[src/rtl/resta_pkg.sv]
// resta_pkg: shared types and constants for the subtractor result path
package resta_pkg;
  localparam int RESTA_WIDTH = 4;
  localparam int FLAG_N = 3;
  localparam int FLAG_Z = 2;
  localparam int FLAG_C = 1;
  localparam int FLAG_V = 0;
  typedef struct packed {
    logic n;
    logic z;
    logic c;
    logic v;
  } flags_t;
endpackage

[src/rtl/resta_fifo_mem.sv]
// resta_fifo_mem: DEPTH x DW register array, clocked write, asynchronous read
module resta_fifo_mem #(
  parameter int DEPTH = 4,
  parameter int DW = 8,
  localparam int AW = $clog2(DEPTH)
) (
  input  logic          clk,
  input  logic          we,
  input  logic [AW-1:0] waddr,
  input  logic [DW-1:0] wdata,
  input  logic [AW-1:0] raddr,
  output logic [DW-1:0] rdata
);
  logic [DW-1:0] r_mem [DEPTH];
  always_ff @(posedge clk) if (we) r_mem[waddr] <= wdata;
  assign rdata = r_mem[raddr];
endmodule

[src/rtl/registro_resultado_resta.sv]
// registro_resultado_resta: result/flags capture FIFO; STICKY_FLAGS_EN adds sticky flag accumulation
module registro_resultado_resta
  import resta_pkg::*;
#(
  parameter int WIDTH = RESTA_WIDTH,
  parameter int DEPTH = 4,
  localparam int CW = $clog2(DEPTH + 1),
  localparam int AW = $clog2(DEPTH)
) (
  input  logic             clk,
  input  logic             rst,
  input  logic             in_valid,
  output logic             in_ready,
  input  logic [WIDTH-1:0] in_y,
  input  logic             in_n,
  input  logic             in_z,
  input  logic             in_c,
  input  logic             in_v,
  output logic             out_valid,
  input  logic             out_ready,
  output logic [WIDTH-1:0] out_y,
  output logic [3:0]       out_flags,
`ifdef STICKY_FLAGS_EN
  input  logic             clr_sticky,
  output logic [3:0]       sticky_flags,
`endif
  output logic [CW-1:0]    count
);
  logic [AW-1:0] r_wptr, r_rptr;
  logic [CW-1:0] r_count;
  logic w_push, w_pop;
  flags_t w_in_flags;
  logic [WIDTH+3:0] w_rdata;
  assign w_in_flags = '{n: in_n, z: in_z, c: in_c, v: in_v};
  assign in_ready = r_count != CW'(DEPTH);
  assign out_valid = r_count != '0;
  assign w_push = in_valid && in_ready;
  assign w_pop = out_valid && out_ready;
  assign count = r_count;
  // head is masked to zero while empty so stale storage never shows
  assign out_y = out_valid ? w_rdata[WIDTH+3:4] : '0;
  assign out_flags = out_valid ? w_rdata[3:0] : '0;
  always_ff @(posedge clk) begin
    if (rst) begin
      r_wptr <= '0;
      r_rptr <= '0;
      r_count <= '0;
    end else begin
      if (w_push) r_wptr <= r_wptr + 1'b1;
      if (w_pop) r_rptr <= r_rptr + 1'b1;
      r_count <= (w_push && !w_pop) ? r_count + 1'b1 :
                 (w_pop && !w_push) ? r_count - 1'b1 : r_count;
    end
  end
  resta_fifo_mem #(.DEPTH(DEPTH), .DW(WIDTH + 4)) u_mem (
    .clk  (clk),
    .we   (w_push),
    .waddr(r_wptr),
    .wdata({in_y, w_in_flags}),
    .raddr(r_rptr),
    .rdata(w_rdata)
  );
`ifdef STICKY_FLAGS_EN
  logic [3:0] r_sticky;
  always_ff @(posedge clk) begin
    if (rst) r_sticky <= '0;
    else if (clr_sticky) r_sticky <= w_push ? w_in_flags : 4'b0;
    else if (w_push) r_sticky <= r_sticky | w_in_flags;
  end
  assign sticky_flags = r_sticky;
`endif
endmodule

[config.mk]
export PLATFORM = asap7
export DESIGN_NAME = registro_resultado_resta
export DESIGN_NICKNAME = d
export VERILOG_FILES = /design/src/rtl/resta_pkg.sv /design/src/rtl/resta_fifo_mem.sv /design/src/rtl/registro_resultado_resta.sv
export SDC_FILE = /design/constraint.sdc
export NUM_CORES = 1
export LEC_CHECK = 0
export ABC_AREA = 1
export BUFFER_PORTS_ARGS = -buffer_cell BUFx4_ASAP7_75t_R
export CAP_MARGIN = 20
export CORE_MARGIN = 0.75
export CORE_UTILIZATION = 65
export CORNER = BC
export CTS_BUF_LIST = BUFx4_ASAP7_75t_R
export DETAILED_ROUTE_END_ITERATION = 6
export MAX_ROUTING_LAYER = M5
export PLACE_DENSITY = 0.88
export SLEW_MARGIN = 20
export SYNTH_ARGS = -nofsm -noshare
export SYNTH_HDL_FRONTEND = slang
export SYNTH_HIERARCHICAL = 1
export SYNTH_MINIMUM_KEEP_SIZE = 0
export SYNTH_SLANG_ARGS = --single-unit
[constraint.sdc]
# times in ps, capacitances in fF
create_clock -name clk -period 520 [get_ports clk]
set_input_delay 52 -clock clk [delete_from_list [all_inputs] [get_ports clk]]
set_output_delay 52 -clock clk [all_outputs]
set_load 0.5 [all_outputs]
# Yosys cells after proc, flatten, opt, wreduce, memory -nomap -nowiden
# Memories as Yosys holds them, arrays and structs flattened. A register that Yosys moved wholly into a read port is not among the register bits.
# Cells that the tools add are included.
# word_totals
memories	1
input_bits	12
ram_bits	32
regBits	7
# op_classes
n_eq_ne	1
reduce_logical	8
addsub	4
n_mux	8
# mem_list
memory	depth	word_bits	read_ports	rd_clocked_by_memory_dff	wr	line_no	text
u_mem.r_mem	4	8	1	1	1	resta_fifo_mem.sv:14	logic [DW-1:0] r_mem [DEPTH];
# ops
operator	n
$mux 4	2
$mux 3	2
$add 2x1->2 const B	2
$logic_and 1x1->1	4
$mux 2	2
$add 3x1->3 const B	1
$ne 3x3->1 const B	1
$reduce_bool 3->1	1
$sub 3x1->3 const B	1
$logic_not 1->1	2
$mux 1	2
$reduce_bool 2->1	1

# Logic depth before layout (Yosys ltp)
# Gate-level depths: netlist of the first run.
# depth
depth_word	6
depth_mapped	9
ltp_nobuf	9

# By module
# Netlist of the first run, hierarchy kept.
# modules_own_cells
mod	area_per_inst_um2	cells_per_inst	n_inst
resta_fifo_mem	29.029	231	1
registro_resultado_resta	6.765	60	1

# Worst setup path after synthesis of the first run
# OpenSTA, ideal clock, no wires.
# synth_timing
path_kind	register to register
start	reg r_count[1], in the netlist count[1]
end	reg r_count[2], in the netlist count[2]
setup_slack_ps	318.5
n_path_buf	0
period_less_slack_ps	201.5
path_stages_with_launch	10
t_arrival_ps	186.2
cell_sequence	DFFHQNx1 NAND2x1 OAI21x1 NOR2x1 FAx1 INVx1 OAI21x1 NAND2x1 AND2x2 NOR2x2
# synth_via
elab_chain_len	5
elab_cells_between_ends	13
cone_classes	add/sub (2); eq/ne (1); mux (2); reduce/logical (8)
# synth_rtl
element	line_no	text
start, declared	registro_resultado_resta.sv:30	logic [CW-1:0] r_count;
start signal, assigned	registro_resultado_resta.sv:51	r_count <= (w_push && !w_pop) ? r_count + 1'b1 :
branches (longest 5 deep; another with $sub 3x1->3)	--	
# Several ways; the timed one is not identified. The select of a mux whose other input is x is not followed.
# A chain may end at the register's enable or synchronous reset.

==> results of run 1 <==
-- stage by stage --
step / hold WS (ps) / worst slack [ps] / total power [mW]
floorplan: 43.7 / 318 / 0.540
global placement: 44.4 / 254 / 0.587
detailed placement: 44.8 / 250 / 0.591
CTS: 32.1 / 203 / 0.659
global route: 30.8 / 193 / 0.680
finish: 32.4 / 202 / 0.655
-- where the power goes --
part / internal [mW] / switching [mW] / leakage [nW]
Sequential: 0.203 / 0.0417 / 6.18
Combinational: 0.146 / 0.195 / 15.3
Clock: 0.0327 / 0.0369 / 0.565
Total: 0.382 / 0.274 / 22.0
-- logic make-up (layout without fill, tap and decap cells) --
family / count (synthesis) / after routing
buffers and inverters: 71 / 91
flip-flops: 39 / 39
XOR/XNOR: 1 / 1
adder cells (fa/ha/maj): 1 / 1
AO/OA/AOI/OAI: 78 / 78
AND/OR/NAND/NOR: 101 / 101
-- cells in the mapped netlist (all sizes together) --
cell type / count / area, um^2
OA21: 2 / 0.204
FA: 1 / 0.204
BUF: 13 / 1.75
OAI21: 69 / 8.05
NAND2: 26 / 2.62
DFFHQN: 39 / 11.4
NAND3: 16 / 2.57
AND3: 2 / 0.175
NOR2: 47 / 4.34
INV: 58 / 2.77
AND2: 10 / 0.875
AOI21: 3 / 0.350
AO21: 4 / 0.350
XOR2: 1 / 0.160
-- placed cells by master (no fill, tap or decap) --
cell type	Yosys	routed
INVx3	2	2
AND2x2	10	10
FAx1	1	1
XOR2x2	1	1
INVx1	50	50
BUFx4	0	31
AO21x1	4	4
OAI21x1	69	69
NOR2x2	4	4
NAND3x1	16	16
AOI21x1	3	3
NAND2x2	6	6
BUFx3	3	1
DFFHQNx1	39	39
OA21x2	2	2
INVx5	2	2
NOR2x1	43	43
AND3x1	2	2
INVx2	4	5
NAND2x1	20	20
-- path summary, 6_finish.rpt --
path,slack (ps),cells past startpoint,start,end
setup / recovery,202,7,r_rptr[0],out_y[2]
hold / removal,32,3,rst,count[0]
setup reg to reg,300,7,count[1],u_mem/r_mem[3][3]
hold reg to reg,45,3,u_mem/r_mem[1][1],u_mem/r_mem[1][1]
-- flip-flops by register name (all words and copies together) (netlist names) --
register,flops
count,3
r_rptr,2
r_wptr,2
u_mem/r_mem,32
-- worst register-to-register path, delay by kind of cell, from the launching register on --
kind | cells | stage delay (ps)
buf+inv | 2 | 43
compound gates | 2 | 40
flops | 1 | 52
simple gates | 3 | 82
-- final cells by class --
type | instances | area share (%)
multi-input cells | 181 | 51.1
flip-flops and latches | 39 | 29.2
inverters | 58 | 7.12
repair buffers | 25 | 6.52
well taps | 54 | 4.04
clock buffers | 7 | 1.84
clock inverters | 1 | 0.150
-- metal layers --
| metal | vias up | GRT usage (%) | routed length [um] |
|---|---|---|---|
| M6 | 0 | - | 0 |
| M2 | 1205 | 20.0 | 203 |
| M3 | 95 | 18.7 | 269 |
| M1 | 933 | - | - |
| M5 | 0 | 2.64 | 13 |
| M7 | - | - | 0 |
| M4 | 18 | 2.47 | 43 |
==> key figures, run 1 <==
Outcome
  – Status: finished, final reports clean

Synthesis
  – Seq cells post-synth: 39
  – Synth Instances: 291
  – Post-synthesis compound-gate area fraction: 25.0%
  – Mean area per synthesized cell: between 0.1 and 0.15 um^2
  – Syn_nets: 304
  – Yosys cell types: 22
  – Synth Warn #: 33
  – Adder-cell share of the synthesized area: less than 1%
  – XOR/XNOR Fraction of Synth Area: less than 1%
  – Post-synthesis sequential area ratio: 31.8%
  – Largest family of logic cells by synthesized area: simple AND/OR/NAND/NOR gates
  – Post-synthesis simple-gate area fraction: 29.6%
  – Cell area after synthesis: 35.8 um^2

Die
  – CORE AREA: roughly 54 um^2
  – Horiz. Die Dim: 8.92 um
  – Initial core utilization: 66.4%
  – Num rows: 27
  – Die area: around 80 um^2
  – Die height: between 8 and 9 um
  – # IOs: 25

Critical path
  – Peak per-stage delay on the critical path: approximately 71 ps
  – WP buf/inv: 3
  – Critical Path Start Type: flip-flop
  – Crit path cell chain: INVx1 > INVx5 > NOR2x1 > NOR2x1 > NOR2x2 > AND2x2 > BUFx4
  – Setup CP Type: reg -> out
  – CP max stage cell: INVx1
  – Most frequent CP cell: NOR2x1
  – Delay-heaviest family, CP: buffers and inverters
  – CP max FO: 18
  – Critical Path End Type: primary output
  – Worst endpoint data arrival time: 266 ps
  – WP data required: 468 ps

Global routing
  – Largest net degree at the start of global routing: 26
  – Vias in the first global route: around 2,100
  – GRT Overall Usage: 11.8%
  – First-pass GRT wire length: 907 um
  – Grt ovf: 0

CTS
  – Hold buffer count at CTS: 0
  – Clk buf depth: 2
  – Sinks on Clock Net: 39
  – PostCTS Resize Cnt: 0
  – H-tree levels: 2
  – Reg clk slew, reported paths: 18 ps
  – Clock tree from TritonCTS: done
  – Clock latency on the worst-skew pair: around 42 ps
  – Post-CTS Setup Inserts: 0
  – TritonCTS Buffers: 5
  – CTS root buf: BUFx4

Cells and area
  – FF+latch area: roughly 11 um^2
  – Antenna cells: 0
  – Multi-input gate area: 19.9 um^2
  – Layout Utilization: a little over 70%
  – Share of cells above drive strength 1: roughly 20%
  – Finished Cell Area: 38.9 um^2
  – Area Overhead vs Synth: 8.76%
  – Final nets: 323
  – Final Non-Filler Cells: 365
  – Fill cells: 305

Routing
  – Pre-antenna DRT Iters: 2
  – Starting DRT DRC Count: 28
  – Via Count: between 2,000 and 2,500
  – Final WL: 529 um
  – Drt wl/cell: 1.45 um
  – Antenna violation net count after detailed routing: 0
  – Residual DRC count: 0
  – Vias per cell: approximately 6

STA
  – Setup violations, final: 0
  – RSZ-0062 raised after global routing: false
  – Fmax: ~3100 MHz
  – Max_slew headroom: between 50 and 60%
  – Setup TNS: 0 ps
  – Tcrit/Tclk final: 61.2%
  – Pins Over Slew Limit: 0
  – Fin. Hold Viols: 0
  – Clock Skews: 2.79 ps
  – Slew @ Worst Pin: about 150 ps
  – Final min period: between 300 and 400 ps

Place
  – Dpl hpwl: 376 um
  – Dpl cells: ~360
  – GP Congestion: 0.580
  – Area post-placement: 38.2 um^2
  – Buffers on Ports: 24

Power and ir drop
  – PD cells: 16,800 nW/um^2
  – LEAKAGE: between 20 and 25 nW
  – Peak supply drop: between 2 and 3 mV

Min path
  – HP Class: in -> reg

Run
  – Max-Cap Viols: 0
No activity file was read; power rests on OpenSTA's default activity.
==> run 2: changes to the inputs <==
--- a/config.mk
+++ b/config.mk
@@ -9,12 +9,12 @@
 export BUFFER_PORTS_ARGS = -buffer_cell BUFx4_ASAP7_75t_R
 export CAP_MARGIN = 20
 export CORE_MARGIN = 0.75
-export CORE_UTILIZATION = 65
+export CORE_UTILIZATION = 61
 export CORNER = BC
 export CTS_BUF_LIST = BUFx4_ASAP7_75t_R
 export DETAILED_ROUTE_END_ITERATION = 6
 export MAX_ROUTING_LAYER = M5
-export PLACE_DENSITY = 0.88
+export PLACE_DENSITY = 0.83
 export SLEW_MARGIN = 20
 export SYNTH_ARGS = -nofsm -noshare
 export SYNTH_HDL_FRONTEND = slang
==> constraint.sdc (replaced) <==
# times in ps, capacitances in fF
create_clock -name clk -period 325 [get_ports clk]
set_input_delay 32.5 -clock clk [delete_from_list [all_inputs] [get_ports clk]]
set_output_delay 32.5 -clock clk [all_outputs]
set_load 0.5 [all_outputs]
==> run 2 against run 1 <==
  * Clock skew is 0.74 ps lower
  * Count of clock-buffer cells in the layout unchanged
  * Critical path depth stayed put
  * Register-to-register slack got worse by 190 ps
  * Final cell count is 1.1% higher
  * Die area increased by 5.5%
  * Critical endpoint unchanged
  * Worst hold slack worse by 21 ps
  * First-iteration DRC count increased by 7.1%
  * Combinational power grew 60%
  * Final area grew 0.60%
  * Critical path type unchanged
  * Via count decreased by 3.1%
  * Utilization shrank 4.1 points
==> key figures, run 2 (synthesis results as in run 1) <==
CTS
  – Clk buf depth: 2
  – Sinks on Clock Net: 39
  – H-tree levels: 2
  – TritonCTS Buffers: 5
  – Clock latency on the worst-skew pair: 42 ps
  – Hold buffer count at CTS: 0
  – Clock tree from TritonCTS: done
  – PostCTS Resize Cnt: 0
  – CTS root buf: BUFx4
  – Post-CTS Setup Inserts: 0
  – Reg clk slew, reported paths: 20 ps

Cells and area
  – Biggest register: u_mem/r_mem
  – Finished Cell Area: around 40 um^2
  – FF+latch area: 11.4 um^2
  – Max reg flops: 32
  – Antenna cells: 0
  – Layout Utilization: 68.0%
  – Multi-input gate area: approximately 20 um^2
  – Final Non-Filler Cells: 369
  – Most frequent cells in the layout: OAI21x1, INVx1, NOR2x1, DFFHQNx1, BUFx4
  – Fill cells: 328
  – Area Overhead vs Synth: 9.41%
  – Final nets: 325
  – Most common cell after layout, fill and taps aside: OAI21x1
  – Share of cells above drive strength 1: a little over a fifth

Critical path
  – WP buf/inv: 3
  – Crit path cell chain: INVx1 > INVx2 > OAI21x1 > NOR2x1 > NOR2x2 > AND2x2 > BUFx4
  – Setup CP Type: reg -> out
  – Reg-to-reg startpoint: count[2]
  – Worst R2R Setup Slack: around 110 ps
  – WP data required: 293 ps
  – Delay-heaviest family, CP: buffers and inverters
  – Worst endpoint data arrival time: about 240 ps
  – Worst r2r dst: u_mem/r_mem[3][2]
  – Reg2Reg Depth: 6
  – Peak per-stage delay on the critical path: 43 ps
  – Stages on worst setup path: 7
  – CP max stage cell: INVx2
  – CP max FO: 11
  – Critical Path Start Type: flip-flop
  – Critical Path End Type: primary output

Power and ir drop
  – Net Sw Frac: a little over two fifths
  – Peak supply drop: 4.94 mV
  – Internal power: 612 uW
  – Power Total: 1.05 mW
  – LEAKAGE: 22.2 nW
  – Switch Pwr: 437 uW
  – PD cells: 26,800 nW/um^2
  – Gate power share: around half
  – Clock power frac: 10.7%
  – Sequential power share: 37.4%

Place
  – Area post-placement: 38.4 um^2
  – GP Congestion: roughly 0.59
  – Dpl ws: 103 ps
  – Dpl cells: 361
  – Dpl hpwl: between 300 and 400 um
  – Buffers on Ports: 24

Routing
  – Pre-antenna DRT Iters: 3
  – Starting DRT DRC Count: 30
  – Drt wl/cell: 1.44 um
  – Vias per cell: 5.91
  – Residual DRC count: 0
  – Final WL: 531 um
  – Via Count: 2,181
  – Antenna violation net count after detailed routing: 0

Die
  – # IOs: 25
  – Die area: 83.9 um^2
  – Initial core utilization: 62.2%
  – Die height: 9.16 um
  – Num rows: 28
  – Horiz. Die Dim: slightly above 9 um
  – CORE AREA: ~58 um^2

Global routing
  – Largest net degree at the start of global routing: 26
  – GRT Overall Usage: 11.3%
  – Vias in the first global route: 2,151
  – Grt ovf: 0
  – First-pass GRT wire length: 945 um

Outcome
  – Status: finished, final reports clean

STA
  – Max_slew headroom: roughly three fifths
  – WHS: 11.1 ps
  – Setup TNS: 0 ps
  – Pins Over Slew Limit: 0
  – Tcrit/Tclk final: around 83%
  – Fmax: 3710 MHz
  – Worst setup margin: about 56 ps
  – RSZ-0062 raised after global routing: false
  – Slew @ Worst Pin: 127 ps
  – Final min period: between 200 and 300 ps
  – Fin. Hold Viols: 0
  – Clock Skews: 2.04 ps
  – Setup violations, final: 0

Run
  – Max-Cap Viols: 0

Min path
  – Worst Hold Depth: 3
  – Hold_sp: in_y[2]
  – HP Class: in -> reg
  – Hold EP: u_mem/r_mem[1][6]
==> run 2: cell types whose count changed in the layout (fill, tap and decap cells not counted) <==
| cell | delta |
|---|---|
| BUFx3 | +2 |
==> run 2: worst max path at each step <==
stage | slack, ps | end | start
5_1_grt | 47 | out_y[2] | r_rptr[1]
6_report | 56 | out_y[2] | r_rptr[1]
3_3_place_gp | 106 | out_y[1] | r_rptr[1]
4_1_cts | 57 | out_y[1] | r_rptr[1]
3_5_place_dp | 103 | out_y[1] | r_rptr[1]
2_1_floorplan | 123 | count[2] | count[1]
==> run 2: cell type report <==
class,count,share of cell area [%]
timing repair buffer,27,6.92
tap,56,4.17
multi-input combinational,181,50.8
clock buffer,7,1.82
sequential,39,29.0
inverter,58,7.07
clock inverter,1,0.149
==> run 2: worst reg2reg max path: cells and delay by family, from the launching register on <==
| kind | cells | stage delay (ps) |
|---|---|---|
| AO/OA/AOI/OAI | 2 | 50 |
| buffers and inverters | 2 | 40 |
| flip-flops | 1 | 57 |
| AND/OR/NAND/NOR | 2 | 67 |
==> run 2: routing by layer <==
layer | global-route usage, % | wire length [um] | up-vias
M7 | - | 0 | -
M6 | - | 0 | 0
M5 | 2.76 | 10 | 0
M4 | 2.30 | 30 | 16
M3 | 17.5 | 272 | 71
M2 | 19.4 | 217 | 1157
M1 | - | - | 937
==> run 2: power groups by stage <==
stage	clock network, mW	registers (mW)	logic (mW)
6_report	0.112	0.393	0.544
3_3_place_gp	0	0.400	0.541
3_5_place_dp	0	0.400	0.548
2_1_floorplan	0	0.389	0.475
4_1_cts	0.113	0.393	0.549
5_1_grt	0.119	0.398	0.576
==> run 3: changes to the inputs <==
--- a/config.mk
+++ b/config.mk
@@ -5,11 +5,11 @@
 export SDC_FILE = /design/constraint.sdc
 export NUM_CORES = 1
 export LEC_CHECK = 0
-export ABC_AREA = 1
+export ABC_AREA = 0
 export BUFFER_PORTS_ARGS = -buffer_cell BUFx4_ASAP7_75t_R
 export CAP_MARGIN = 20
 export CORE_MARGIN = 0.75
-export CORE_UTILIZATION = 61
+export CORE_UTILIZATION = 60
 export CORNER = BC
 export CTS_BUF_LIST = BUFx4_ASAP7_75t_R
 export DETAILED_ROUTE_END_ITERATION = 6
==> constraint.sdc (replaced) <==
# times in ps, capacitances in fF
create_clock -name clk -period 271 [get_ports clk]
set_input_delay 27.1 -clock clk [delete_from_list [all_inputs] [get_ports clk]]
set_output_delay 27.1 -clock clk [all_outputs]
set_load 0.5 [all_outputs]
==> run 3 against run 2 <==
  * Flip-flop and latch count did not move
  * Final area fell by 13%
  * Synthesized cell count fell by 14%
  * Wire length fell by 3.2%
  * Critical path depth did not move
  * Clock skew fell by 0.83 ps
  * Die area fell by 11%
  * Worst hold slack got worse by 5.7 ps
==> key figures, run 3 <==
Outcome
  – Status: finished, final reports clean

Critical path
  – Critical Path End Type: primary output
  – Worst endpoint data arrival time: around 220 ps
  – CP max stage cell: DFFHQNx1
  – WP data required: 244 ps
  – Peak per-stage delay on the critical path: 47 ps
  – Worst r2r dst: count[2]
  – CP max FO: 11
  – WP buf/inv: 3
  – Reg-to-reg startpoint: count[0]
  – Reg2Reg Depth: 8
  – Critical Path Start Type: flip-flop
  – Setup CP Type: reg -> out
  – Worst R2R Setup Slack: 40 ps
  – Delay-heaviest family, CP: buffers and inverters
  – Crit path cell chain: INVx2 > BUFx3 > NAND2x1 > OA211x2 > AO21x1 > AND2x2 > BUFx4

Die
  – Die area: 74.3 um^2
  – Die height: 8.62 um
  – Horiz. Die Dim: roughly 8.6 um
  – Initial core utilization: 61.2%
  – # IOs: 25
  – Num rows: 26
  – CORE AREA: approximately 50 um^2

Global routing
  – Largest net degree at the start of global routing: 27
  – GRT Overall Usage: 11.6%
  – First-pass GRT wire length: 861 um
  – Grt ovf: 0
  – Vias in the first global route: just under 2,000

Place
  – Area post-placement: 33.4 um^2
  – GP Congestion: approximately 0.58
  – Buffers on Ports: 24
  – Dpl hpwl: 384 um
  – Dpl ws: around 36 ps

Synthesis
  – Commonest cells post-synth: DFFHQNx1, INVx1, OA21x2
  – Cell area after synthesis: between 30 and 40 um^2
  – Seq cells post-synth: 39
  – Mean area per synthesized cell: 0.122 um^2
  – Top post-synthesis cells by area: DFFHQNx1, OA21x2, AO21x1
  – Synth Instances: about 250
  – Post-synthesis sequential area ratio: a little under two fifths
  – Synth Warn #: 33
  – Yosys cell types: 30
  – Syn_nets: 262
  – Async set-or-reset flop fraction in the synthesized netlist: 0%
  – Top_reg_cell synth: DFFHQNx1
  – Yosys top cell area share: 37.4%
  – Area leader, netlist: DFFHQNx1

Routing
  – Starting DRT DRC Count: 38
  – Via Count: approximately 2,100
  – DR top layer: M5
  – Residual DRC count: 0
  – Pre-antenna DRT Iters: 4
  – Drt wl/cell: 1.58 um
  – M4 wire length: 40 um
  – Vias per cell: approximately 6.4
  – M2 wire length: 220 um
  – M3 WL post-DR: 243 um
  – Final WL: ~510 um
  – Antenna violation net count after detailed routing: 0

CTS
  – TritonCTS Buffers: 5
  – H-tree levels: 2
  – Sinks on Clock Net: 39
  – CTS root buf: BUFx4
  – Clock latency on the worst-skew pair: 40 ps
  – Reg clk slew, reported paths: 17 ps
  – Clock tree from TritonCTS: done
  – Clk buf depth: 2

STA
  – RSZ-0062 raised after global routing: false
  – Setup violations, final: 0
  – Max_slew headroom: between 60 and 70%
  – Setup TNS: 0 ps
  – Clock Skews: 1.21 ps
  – Fmax: 4000 MHz
  – Slew @ Worst Pin: approximately 110 ps
  – Pins Over Slew Limit: 0
  – Final min period: 250 ps
  – WHS: 5.49 ps
  – Worst setup margin: around 21 ps
  – Fin. Hold Viols: 0
  – Tcrit/Tclk final: between 90% and 100%

Cells and area
  – Final nets: between 200 and 300
  – Max reg flops: 32
  – FF+latch area: 11.4 um^2
  – Most common cell after layout, fill and taps aside: DFFHQNx1
  – Antenna cells: 0
  – Multi-input gate area: 15.6 um^2
  – Biggest register: u_mem/r_mem
  – Most frequent cells in the layout: DFFHQNx1, INVx1, BUFx4, OA21x2, AO21x1
  – Share of cells above drive strength 1: 36.9%
  – Fill cells: 280
  – Area Overhead vs Synth: 12.2%
  – Finished Cell Area: 34.1 um^2

Power and ir drop
  – LEAKAGE: 21.4 nW
  – Peak supply drop: 5.96 mV
  – PD cells: between 30,000 and 40,000 nW/um^2

Min path
  – Worst Hold Depth: 2
  – Hold_sp: in_y[0]
  – HP Class: in -> reg
  – Hold EP: u_mem/r_mem[3][4]

Run
  – Max-Cap Viols: 0
run 3: cell count changes in the layout (fill, tap and decap cells not counted), moves of 9 or more:
cell / change
OAI21x1: -67
AND4x1: +9
OA211x2: +9
OR4x1: +9
NAND3x1: -16
OR3x1: +14
AO21x1: +19
NOR2x1: -33
OA21x2: +26
INVx1: -12
run 3: logic make-up after synthesis:
logic type	count (synthesis)	share of synthesized area, %
DFF	39	37.4
and+or+nand+nor	84	26.7
AOI/OAI and AO/OA	68	22.6
adders and majority gates	1	0.671
xor gates and xnor gates	2	1.15
buffers and inverters	55	11.5
run 3: worst max-delay path by stage:
stage | start | to | slack, ps | cells past startpoint
after floorplan | count[0] | count[2] | 49 | 8
after global placement | count[0] | count[2] | 42 | 8
after detailed placement | count[0] | count[2] | 36 | 8
after CTS | r_rptr[1] | out_flags[3] | 8 | 7
after global routing | r_rptr[1] | out_flags[3] | 13 | 7
final | r_rptr[1] | out_flags[1] | 21 | 7
run 3: repair_timing:
action,4_1_cts,5_1_grt
setup buffers,0,0
setup endpoints to repair,0,1
resized for setup,0,1
hold buffers,1,0
hold endpoints to repair,2,0
run 3: report_power, final:
| group | internal (mW) | total [mW] | switching [mW] |
|---|---|---|---|
| combinational | 0.364 | 0.620 | 0.256 |
| clock | 0.0468 | 0.116 | 0.0694 |
| sequential | 0.409 | 0.479 | 0.0701 |
run 3: cell type report:
| cell class | count | area share (%) |
|---|---|---|
| repair buffers | 33 | 9.61 |
| inverters | 40 | 5.21 |
| multi-input cells | 155 | 45.6 |
| flip-flops and latches | 39 | 33.3 |
| clock buffers | 5 | 1.50 |
| well taps | 52 | 4.44 |
| clock inverters | 2 | 0.342 |
run 3: through the flow:
step | util (%) | cells | power (mW)
final | 68.7 | 326 | 1.22
after global routing | 68.7 | 326 | 1.26
after CTS | 68.7 | 326 | 1.22
after detailed placement | 67.3 | 318 | 1.11
after global placement | 67.3 | 318 | 1.10
after floorplan | - | 249 | 0.974
run 3: routing by layer:
| metal | GRT usage (%) | vias up |
|---|---|---|
| M2 | 20.8 | 1096 |
| M7 | - | - |
| M6 | - | 0 |
| M3 | 17.5 | 120 |
| M1 | - | 872 |
| M4 | 2.78 | 12 |
| M5 | 2.18 | 0 |
